==> src/rtl/regfile_arb_pkg.sv <==
// rtl/regfile_arb_pkg.sv - shared types and defaults for the two-client register-file arbiter
package regfile_arb_pkg;

    localparam int DW_DEFAULT = 16;
    localparam int AW_DEFAULT = 3;

    typedef enum logic [1:0] {
        IDLE   = 2'd0,
        ACCESS = 2'd1,
        DONE   = 2'd2
    } state_e;

    typedef enum logic {
        A = 1'b0,
        B = 1'b1
    } client_e;

    function automatic client_e other_client(input client_e c);
        return (c == A) ? B : A;
    endfunction

endpackage

==> src/rtl/regfile_arb_rr_sel2.sv <==
// rtl/regfile_arb_rr_sel2.sv - two-way round-robin pick between clients A and B
module rr_sel2
    import regfile_arb_pkg::*;
(
    input  logic    req_a,
    input  logic    req_b,
    input  client_e ptr,
    output client_e gnt,
    output logic    valid
);

    // A lone requester always wins; on contention the pointer names the winner.
    always_comb begin
        gnt   = A;
        valid = req_a | req_b;
        if (req_a && req_b) begin
            gnt = ptr;
        end else if (req_b) begin
            gnt = B;
        end
    end

endmodule

==> src/rtl/regfile_arb.sv <==
// rtl/regfile_arb.sv - IDLE/ACCESS/DONE arbiter sharing one register-file port between two clients; REGFILE_ARB_STATS_EN adds per-client ack counters
module regfile_arb
    import regfile_arb_pkg::*;
#(
    parameter int DW = DW_DEFAULT,
    parameter int AW = AW_DEFAULT
) (
    input  logic          clk,
    input  logic          reset,
    input  logic          a_req,
    input  logic          a_we,
    input  logic [AW-1:0] a_num,
    input  logic [DW-1:0] a_wdata,
    output logic          a_ack,
    output logic [DW-1:0] a_rdata,
    input  logic          b_req,
    input  logic          b_we,
    input  logic [AW-1:0] b_num,
    input  logic [DW-1:0] b_wdata,
    output logic          b_ack,
    output logic [DW-1:0] b_rdata,
    output logic          rf_write,
    output logic [AW-1:0] rf_writenum,
    output logic [AW-1:0] rf_readnum,
    output logic [DW-1:0] rf_data_in,
    input  logic [DW-1:0] rf_data_out
`ifdef REGFILE_ARB_STATS_EN
    ,
    output logic [7:0]    a_cnt,
    output logic [7:0]    b_cnt
`endif
);

    state_e        state_q, state_d;
    client_e       ptr_q, ptr_d;
    client_e       win_q, win_d;
    logic          we_q, we_d;
    logic [AW-1:0] num_q, num_d;
    logic [DW-1:0] wdata_q, wdata_d;
    logic [DW-1:0] a_rdata_q, a_rdata_d;
    logic [DW-1:0] b_rdata_q, b_rdata_d;
    logic [DW-1:0] capture;

    client_e       sel_gnt;
    logic          sel_valid;

    rr_sel2 u_sel (
        .req_a (a_req),
        .req_b (b_req),
        .ptr   (ptr_q),
        .gnt   (sel_gnt),
        .valid (sel_valid)
    );

    // State and latched request fields; async reset kills an in-flight write at once.
    always_ff @(posedge clk or posedge reset) begin
        if (reset) begin
            state_q   <= IDLE;
            ptr_q     <= A;
            win_q     <= A;
            we_q      <= 1'b0;
            num_q     <= '0;
            wdata_q   <= '0;
            a_rdata_q <= '0;
            b_rdata_q <= '0;
        end else begin
            state_q   <= state_d;
            ptr_q     <= ptr_d;
            win_q     <= win_d;
            we_q      <= we_d;
            num_q     <= num_d;
            wdata_q   <= wdata_d;
            a_rdata_q <= a_rdata_d;
            b_rdata_q <= b_rdata_d;
        end
    end

    // Next state: grant and latch in IDLE, perform the access, then one ack cycle.
    always_comb begin
        state_d   = state_q;
        ptr_d     = ptr_q;
        win_d     = win_q;
        we_d      = we_q;
        num_d     = num_q;
        wdata_d   = wdata_q;
        a_rdata_d = a_rdata_q;
        b_rdata_d = b_rdata_q;
        capture   = we_q ? wdata_q : rf_data_out;
        case (state_q)
            IDLE: begin
                if (sel_valid) begin
                    state_d = ACCESS;
                    win_d   = sel_gnt;
                    if (sel_gnt == A) begin
                        we_d    = a_we;
                        num_d   = a_num;
                        wdata_d = a_wdata;
                    end else begin
                        we_d    = b_we;
                        num_d   = b_num;
                        wdata_d = b_wdata;
                    end
                    // Only contention moves the pointer, and it moves to the loser.
                    if (a_req && b_req) begin
                        ptr_d = other_client(sel_gnt);
                    end
                end
            end
            ACCESS: begin
                state_d = DONE;
                if (win_q == A) begin
                    a_rdata_d = capture;
                end else begin
                    b_rdata_d = capture;
                end
            end
            DONE: begin
                state_d = IDLE;
            end
            default: begin
                state_d = IDLE;
            end
        endcase
    end

    assign rf_write    = (state_q == ACCESS) && we_q;
    assign rf_writenum = num_q;
    assign rf_readnum  = num_q;
    assign rf_data_in  = wdata_q;
    assign a_ack       = (state_q == DONE) && (win_q == A);
    assign b_ack       = (state_q == DONE) && (win_q == B);
    assign a_rdata     = a_rdata_q;
    assign b_rdata     = b_rdata_q;

`ifdef REGFILE_ARB_STATS_EN
    logic [7:0] a_cnt_q, b_cnt_q;

    // Saturating per-client completion counters.
    always_ff @(posedge clk or posedge reset) begin
        if (reset) begin
            a_cnt_q <= 8'd0;
            b_cnt_q <= 8'd0;
        end else begin
            if (a_ack && (a_cnt_q != 8'hFF)) begin
                a_cnt_q <= a_cnt_q + 8'd1;
            end
            if (b_ack && (b_cnt_q != 8'hFF)) begin
                b_cnt_q <= b_cnt_q + 8'd1;
            end
        end
    end

    assign a_cnt = a_cnt_q;
    assign b_cnt = b_cnt_q;
`endif

endmodule

==> config.mk <==
export PLATFORM = asap7
export DESIGN_NAME = regfile_arb
export DESIGN_NICKNAME = d
export VERILOG_FILES = /design/src/rtl/regfile_arb_pkg.sv /design/src/rtl/regfile_arb_rr_sel2.sv /design/src/rtl/regfile_arb.sv
export SDC_FILE = /design/constraint.sdc
export NUM_CORES = 1
export LEC_CHECK = 0
export BUFFER_PORTS_ARGS = -buffer_cell BUFx2_ASAP7_75t_R
export CORE_UTILIZATION = 23
export CORNER = WC
export CTS_CLUSTER_DIAMETER = 5
export DETAILED_ROUTE_END_ITERATION = 8
export PLACE_DENSITY = 0.5
export SYNTH_ARGS = -nofsm -noshare
export SYNTH_HDL_FRONTEND = slang
export SYNTH_HIERARCHICAL = 1
export SYNTH_MINIMUM_KEEP_SIZE = 0
export SYNTH_SLANG_ARGS = --single-unit
==> constraint.sdc <==
# times in ps, capacitances in fF
create_clock -name clk -period 1150 [get_ports clk]
set_clock_uncertainty 15 [all_clocks]
set_input_delay 0 -clock clk [delete_from_list [all_inputs] [get_ports clk]]
set_output_delay 0 -clock clk [all_outputs]
set_load 0.5 [all_outputs]
=== Word level (Yosys, flattened, before mapping) ===
Index checks and enable logic that the tools add are counted.

* Eq/ne operators: 3
* Mux-type cells: 9
* Bitwise operators: 2
* Reduce and logical (&&, ||, !) cells: 9

{| class="wikitable"
|+ Operators with widths
! cell !! number
|-
| 2-to-1 mux 16 bit || 2
|-
| AND reduction 2 bit || 3
|-
| logical AND 1 bit || 4
|-
| 2-to-1 mux 1 bit || 4
|-
| one-hot mux 2 bit (2 select lines) || 1
|-
| 2-to-1 mux 3 bit || 1
|-
| AND reduction 3 bit || 1
|-
| == test 2 x 1 -> 1 bit, second input constant || 1
|-
| == test 2 bit, second input constant || 1
|-
| logical NOT 2 bit || 1
|-
| 2-to-1 mux 2 bit || 1
|-
| != test 2 bit, second input constant || 1
|-
| inverter 1 bit || 1
|-
| bitwise OR 1 bit || 1
|}

* Bits in registers: 56
* Input bits: 60
* Output and inout bits: 57
* Logic and storage cells: 31

=== Logic depth before layout (Yosys ltp) ===
Gate-level depths: netlist (run 1).

* Word-level depth: 3
* Gate-level depth with buffers: 7
* Depth with buffers taken out: 5

=== Hierarchy ===
The synthesis (run 1) kept the hierarchy.

{| class="wikitable"
|+ By module, submodules not included
! module !! times used !! cells an instance !! area each (µm²) !! seq. area each (µm²)
|-
| regfile_arb || 1 || 334 || 45.008 || 21.228
|-
| rr_sel2 || 1 || 3 || 0.262 || 0.000
|}

=== Worst setup path before layout (run 1) ===
OpenSTA, ideal clock, no wires.

* Kind: flip-flop to flip-flop
* From: register ptr_q
* To: register wdata_q[10], in the netlist rf_data_in[10]
* Library setup time: 37.8 ps
* Arrival time: 322.7 ps
* Required time: 1097.2 ps
* Slack: 774.5 ps
* Cell stages (with the launch flop): 8
* Path buffers: 2
* Period minus slack after synthesis: 375.5 ps
* Path through: DFFASRHQNx1 INVx1 OA21x2 BUFx2 BUFx2 NAND2x1 OA211x2 AOI21x1

* Longest elaborated chain between the ends: 2

{| class="wikitable"
|+ Ends and longest elaborated chain
! item !! line !! text
|-
| start, declared || regfile_arb.sv:35 || <nowiki>client_e ptr_q, ptr_d;</nowiki>
|-
| start signal, assigned || regfile_arb.sv:68 || <nowiki>ptr_q <= ptr_d;</nowiki>
|-
| 2-to-1 mux 1 bit || regfile_arb_rr_sel2.sv:16 || <nowiki>if (req_a && req_b) begin</nowiki>
|-
| named net sel_gnt || regfile_arb.sv:44 || <nowiki>client_e sel_gnt;</nowiki>
|-
| 2-to-1 mux 16 bit || regfile_arb.sv:94 || <nowiki>if (sel_gnt == A) begin</nowiki>
|-
| end signal, assigned || regfile_arb.sv:72 || <nowiki>wdata_q <= wdata_d;</nowiki>
|-
| end, declared || regfile_arb.sv:39 || <nowiki>logic [DW-1:0] wdata_q, wdata_d;</nowiki>
|}

The timed path passes the listed nets, and every way through them passes these cells.
A chain may end at the register's enable or synchronous reset.

=== Worst setup path in the final report (run 1) ===
* From: register state_q[0]
* To: register wdata_q[4], in the netlist rf_data_in[4]

* Longest elaborated chain between the ends: 2

{| class="wikitable"
|+ Ends and longest elaborated chain
! item !! line !! text
|-
| start, declared || regfile_arb.sv:34 || <nowiki>state_e state_q, state_d;</nowiki>
|-
| start signal, assigned || regfile_arb.sv:67 || <nowiki>state_q <= state_d;</nowiki>
|-
| logical NOT 2 bit || regfile_arb.sv:89 || <nowiki>case (state_q)</nowiki>
|-
| AND reduction 2 bit (no line) || n/a ||
|}

Every way passes these cells.

==> results of run 1 <==
[flip-flops by register name (all words and copies together) (netlist names)]
register / count
a_rdata: 16
b_rdata: 16
rf_data_in: 16
rf_readnum: 3
state_q: 2
ptr_q: 1
we_q: 1
win_q: 1
[Yosys cell counts, drive strengths merged]
master	number
OA21	33
AND3	5
DFFASRHQN	56
AOI21	22
BUF	29
TIEHI	1
OA211	20
AND5	3
OR2	3
NAND2	22
OR5	30
AND2	16
INV	79
NAND3	1
OR3	2
NOR2	15
[stage by stage]
| stage | instance area, µm² | hold slack (ps) | util (%) | power, mW |
|---|---|---|---|---|
| after detailed placement | 56.8 | 23.0 | 29.5 | 0.240 |
| final | 67.3 | 4.22 | 35.0 | 0.287 |
| after global placement | 56.8 | 22.0 | 29.5 | 0.239 |
| after floorplan | 47.7 | 19.6 | - | 0.205 |
| after CTS | 66.6 | -6.85 | 34.6 | 0.289 |
| after global routing | 67.3 | 0.340 | 35.0 | 0.301 |
[layout make-up]
type	count	area share (%)
Tap cell	102	4.42
Tie cell	56	3.64
Timing Repair Buffer	248	26.9
Clock buffer	8	1.62
Inverter	79	5.26
Sequential cell	56	31.5
Multi-Input combinational cell	172	26.7
[metal layers]
layer	vias to the layer above	wire, µm	global-route usage (%)
M7	-	0	0
M6	0	0	0
M5	0	65	2.24
M4	73	96	2.53
M3	198	612	11.9
M2	2270	493	12.5
M1	1608	-	-
[worst max-delay path by stage]
stage	from	to	slack (ps)	cells after the start
floorplan	ptr_q	rf_data_in[10]	775	7
global placement	win_q	b_rdata[9]	601	3
detailed placement	win_q	b_rdata[4]	595	3
CTS	state_q[0]	rf_data_in[9]	538	7
global route	state_q[0]	rf_data_in[4]	514	7
finish	state_q[0]	rf_data_in[4]	537	7
[cells by family (layout without fill, tap and decap cells)]
group,after synthesis,in the layout,share of synthesized area (%)
AO/OA/AOI/OAI,75,75,18.3
buffers and inverters,108,335,13.4
flip-flops,56,56,46.9
other,1,56,0.0966
AND/OR/NAND/NOR,97,97,21.4
[worst max-delay path: stages, from the launching register on]
cell,delay (ps)
DFFASRHQNx1,92
BUFx2,89
NAND3x2,139
INVx3,79
OA211x2,82
BUFx2,34
AOI21x1,17
BUFx2,34
[power groups by stage]
stage	sequential [mW]	combinational, mW	clock [mW]
6_report	0.101	0.157	0.0285
5_1_grt	0.103	0.168	0.0307
4_1_cts	0.101	0.159	0.0290
3_5_place_dp	0.103	0.137	0
3_3_place_gp	0.102	0.136	0
2_1_floorplan	0.0966	0.109	0
[what timing repair did]
| action | 4_1_cts | 5_1_grt |
|---|---|---|
| hold endpoints to repair | 49 | 10 |
| gates resized for setup | 0 | 0 |
| hold buffers | 119 | 10 |
==> metrics.md, run 1 <==
| Metric | Value |
|---|---|
| Status | `finished clean` |
| Worst Min Path Start | `rf_data_out[12]` |
| Fin crit share | `53.3%` |
| Number of max-cap violations | `0` |
| RR Startpoint | `state_q[0]` |
| DR iter-0 viols | `just under 60` |
| WHS Path Cells | `4` |
| Worst R2R End | `rf_data_in[4]` |
| Mapped Cells | `337` |
| Drt total wl | `approximately 1300 µm` |
| DP Wirelength | `941 µm` |
| Min-delay worst type | `input pin to flop` |
| Pin count of the biggest net entering global routing | `43` |
| Synth top area cells | `DFFASRHQNx1 47%, OR5x1 7.7%, OA21x2 7.4%` |
| Pwr dens | `about 4300 nW/µm²` |
| Cts bufs inserted | `5` |
| Initial DRT Pass Iterations | `3` |
| Post-synth top area cell | `DFFASRHQNx1` |
| Number of global-route vias before repair | `3855` |
| Crit-path max FO | `37` |
| Insertion delay to the later sink of the worst-skew pair | `87 ps` |
| Required @ worst endpoint | `1197 ps` |
| Placed cells | `584` |
| Core area | `roughly 190 µm²` |
| Post-CTS Setup Bufs | `0` |
| Sequential Area | `approximately 21 µm²` |
| Rows | `51` |
| Routed wire per std cell | `1.76 µm` |
| Max-slew violation count | `0` |
| Post-synth design cell area | `~45 µm²` |
| Reg2Reg Depth | `7` |
| Fin cells | `721` |
| Setup violators final | `0` |
| Clk pwr share | `9.9%` |
| Rel. slew slack | `between 10% and 20%` |
| Worst Hold End | `b_rdata[12]` |
| Port buffer count | `between 100 and 150` |
| Reg2reg setup slack | `537 ps` |
| Root Buffer | `BUFx4` |
| Area of the multi-input gates | `roughly 18 µm²` |
| H-tree levels | `2` |
| Final hold viol count | `0` |
| Layout Nets | `slightly below 700` |
| Initial Util | `23.5%` |
| Post-route ant nets | `0` |
| Final setup margin | `537 ps` |
| First-pass GRT wire length | `roughly 1900 µm` |
| Die X | `16.0 µm` |
| Clock sinks | `56` |
| Diodes inserted | `0` |
| DR DRC count | `0` |
| Sequential share of power | `about a third` |
| Maximum vdd drop | `0.906 mV` |
| DP Worst Slack | `595 ps` |
| Total track usage | `5.97%` |
| Syn-to-layout area delta | `48.7%` |
| Sequential share of the synthesized area | `46.9%` |
| Critical path class | `flop to flop` |
| Worst Setup Start Kind | `flop` |
| Avg Vias per Cell | `~5.8` |
| Most frequent cells in the layout | `248 x BUFx2, 75 x INVx1, 56 x DFFASRHQNx1, 56 x TIEHIx1, 33 x OA21x2` |
| CP arrival | `660 ps` |
| RSZ-0062 raised after global routing | `no` |
| Share of layout cells above drive strength 1 | `53.8%` |
| Deepest clock path buffer count | `2` |
| Vias | `between 4000 and 5000` |
| Yosys synthesis warning count | `33` |
| Routability cong. | `0.539` |
| Count of cell types in the netlist | `23` |
| Crit. End Element | `flop` |
| Worst-margin pin slew | `270 ps` |
| Remaining global-route overflow | `0` |
| LEAKAGE | `630 nW` |
| Net switching power | `0.104 mW` |
| Full die area | `257 µm²` |
| #FFs+latches synth | `56` |
| Setup TNS | `0 ps` |
| CTS tree | `done` |
| Die Y-Extent | `16.0 µm` |
| Fill cell count | `977` |
| Comb pwr share | `54.9%` |
| Clock edge transition at the registers on the reported setup and hold paths | `45 ps` |
| Most common cell after layout, fill and taps aside | `BUFx2` |
| Avg Cell Area, Syn | `0.134 µm²` |
| Int Pwr | `0.182 mW` |
| Switch share | `approximately 36%` |
| Io pins | `117` |
| F_max | `1630 MHz` |
| Synth top area share | `46.9%` |
| Final min period | `613 ps` |
Power figures use the tool's default switching activity.
==> run 2, diff against run 1 <==
==> constraint.sdc (replaced) <==
# times in ps, capacitances in fF
create_clock -name clk -period 610 [get_ports clk]
set_clock_uncertainty 15 [all_clocks]
set_input_delay 0 -clock clk [delete_from_list [all_inputs] [get_ports clk]]
set_output_delay 0 -clock clk [all_outputs]
set_load 0.5 [all_outputs]
==> run 2 against run 1 <==
Effect of this change: power increased by 86%; via count increased by 1.3%; sequential share of layout area decreased by 0.37 points; die area unchanged; final area increased by 1.2%; register-to-register slack got worse by 440 ps; highest routed layer unchanged.
==> metrics.md, run 2 (synthesis results as in run 1) <==
| Metric | Value |
|---|---|
| Status | `finished clean` |
| Remaining global-route overflow | `0 (unchanged)` |
| Setup TNS | `0 ps (unchanged)` |
| Pin count of the biggest net entering global routing | `43 (unchanged)` |
| Reg2reg setup slack | `94 ps (-444 ps)` |
| Cell family with most CP delay | `compound AO/OA/AOI/OAI gates` |
| Most frequent cells in the layout | `262 x BUFx2, 75 x INVx1, 56 x DFFASRHQNx1, 56 x TIEHIx1, 33 x OA21x2` |
| RR Startpoint | `ptr_q` |
| Layout Nets | `693 (+2.2%)` |
| Total track usage | `6.19% (+0.22 points)` |
| Maximum vdd drop | `1.91 mV (+110%)` |
| Max-slew violation count | `0 (unchanged)` |
| F_max | `1940 MHz (+19%)` |
| Initial Util | `23.5% (unchanged)` |
| Number of max-cap violations | `0 (unchanged)` |
| Root Buffer | `BUFx4` |
| Comb pwr share | `56.5% (+1.6 points)` |
| Final hold viol count | `0 (unchanged)` |
| Total power | `0.533 mW (+86%)` |
| Port buffer count | `116 (unchanged)` |
| Diodes inserted | `0 (unchanged)` |
| Int Pwr | `0.333 mW (+83%)` |
| Crit-path most repeated cell | `BUFx2` |
| Syn-to-layout area delta | `50.5%` |
| First-pass GRT wire length | `2000 µm (+3.6%)` |
| Core area | `193 µm² (unchanged)` |
| Critical path class | `flop to flop` |
| Cts bufs inserted | `5 (unchanged)` |
| RSZ-0062 raised after global routing | `no` |
| Die X | `16.0 µm (unchanged)` |
| Deepest clock path buffer count | `2 (unchanged)` |
| Placed cells | `587 (+0.51%)` |
| Rows | `51 (unchanged)` |
| DP Wirelength | `915 µm (-2.8%)` |
| Fin crit share | `84.6% (+31 points)` |
| Most common cell after layout, fill and taps aside | `BUFx2` |
| Avg Vias per Cell | `5.71 (-0.74%)` |
| CP endpoint | `rf_data_in[7]` |
| Final core utilization | `35.4% (+0.42 points)` |
| Slowest stage cell on the critical path | `OA21x2` |
| Clock sinks | `56 (unchanged)` |
| Crit. End Element | `flop` |
| Reg2Reg Depth | `8 (+1)` |
| Worst Min Path Start | `rf_data_out[11]` |
| Full die area | `257 µm² (unchanged)` |
| Net switching power | `0.200 mW (+93%)` |
| Io pins | `117 (unchanged)` |
| Pwr dens | `7830 nW/µm² (+84%)` |
| H-tree levels | `2 (unchanged)` |
| Rel. slew slack | `15.3% (-0.41 points)` |
| Post-route ant nets | `0 (unchanged)` |
| Clk pwr share | `8.1% (-1.8 points)` |
| Worst R2R End | `rf_data_in[7]` |
| Sequential share of power | `35.4% (+0.3 points)` |
| DR iter-0 viols | `84 (+45%)` |
| CP max stage delay | `137 ps (about the same)` |
| WHS | `4.31 ps (+0.0972 ps)` |
| LEAKAGE | `637 nW (+1.2%)` |
| Vias | `4204 (+1.3%)` |
| Required @ worst endpoint | `660 ps (-537 ps)` |
| CP arrival | `566 ps (-94 ps)` |
| Setup violators final | `0 (unchanged)` |
| Min-delay worst type | `input pin to flop` |
| Fin cells | `736 (+2.1%)` |
| DR DRC count | `0 (unchanged)` |
| CP bufs+invs | `4 (unchanged)` |
| Drt total wl | `1320 µm (+4.3%)` |
| Clock edge transition at the registers on the reported setup and hold paths | `50 ps (+5 ps)` |
| Worst Setup Start Kind | `flop` |
| Number of global-route vias before repair | `3981 (+3.3%)` |
| Insertion delay to the later sink of the worst-skew pair | `91 ps (+4 ps)` |
| Die Y-Extent | `16.0 µm (unchanged)` |
| CTS tree | `done` |
| Crit-path max FO | `42 (+14%)` |
| Initial DRT Pass Iterations | `3 (unchanged)` |
| Final min period | `516 ps (-96.5 ps)` |
| Share of layout cells above drive strength 1 | `54.9% (+1.1 points)` |
| Switch share | `37.5% (+1.3 points)` |
| Levels on crit path | `8 (+1)` |
| Routability cong. | `0.543 (+0.63%)` |
| Worst-margin pin slew | `271 ps (+1.31 ps)` |
| Routed wire per std cell | `1.80 µm (+2.1%)` |
| Crit path cell chain | `INVx1, OA21x2, NAND2x1, BUFx2, OA211x2, BUFx2, AOI21x1, BUFx2` |
| Launch point of the critical path | `ptr_q` |
run 2: cell count changes in the layout (fill, tap and decap cells not counted), sizes merged:
cell / before / now
BUF: 256 / 268
INV: 79 / 82
run 2: stage by stage:
step	area [µm²]	worst slack [ps]
floorplan	47.7	235
global placement	57.1	174
detailed placement	57.1	171
CTS	66.6	106
global route	68.1	79.1
finish	68.1	93.8
run 2: worst min-delay path: stages:
cell and delay (ps):
BUFx2 20, AND2x2 28, OR5x1 30, OA21x2 27
run 2: repair_timing:
action,4_1_cts,5_1_grt
resized for setup,0,0
setup buffers,0,0
endpoints found under the hold margin,72,21
hold buffers,120,21
run 2: power by group through the flow:
stage                     sequential [mW]  clock [mW]  combinational (mW)
after floorplan                     0.182           0               0.205
final                               0.189      0.0434               0.301
after CTS                           0.190      0.0450               0.301
after global placement              0.193           0               0.258
after global routing                0.192      0.0472               0.321
after detailed placement            0.193           0               0.260
run 2: cell type report:
class	count	area (µm²)
clock buffer	5	0.510
clock inverter	3	0.277
fill	950	124
inverter	79	3.54
multi-input combinational	172	17.9
sequential	56	21.2
tap	102	2.97
tie	56	2.45
timing repair buffer	263	19.2
run 2: worst min path at each step:
stage / end / depth (start not counted)
2_1_floorplan: rf_readnum[0] / 3
3_3_place_gp: rf_readnum[2] / 2
3_5_place_dp: rf_readnum[2] / 2
4_1_cts: rf_readnum[0] / 6
5_1_grt: b_rdata[11] / 4
6_report: b_rdata[11] / 4
run 2: metal layers:
metal,routed length [µm],part of all wire [%],track usage (%),up-vias
M7,0,0,0,-
M6,0,0,0,0
M5,64,4.8,2.12,0
M4,98,7.4,2.43,68
M3,638,48,12.3,224
M2,520,39,13.4,2274
M1,-,-,-,1638
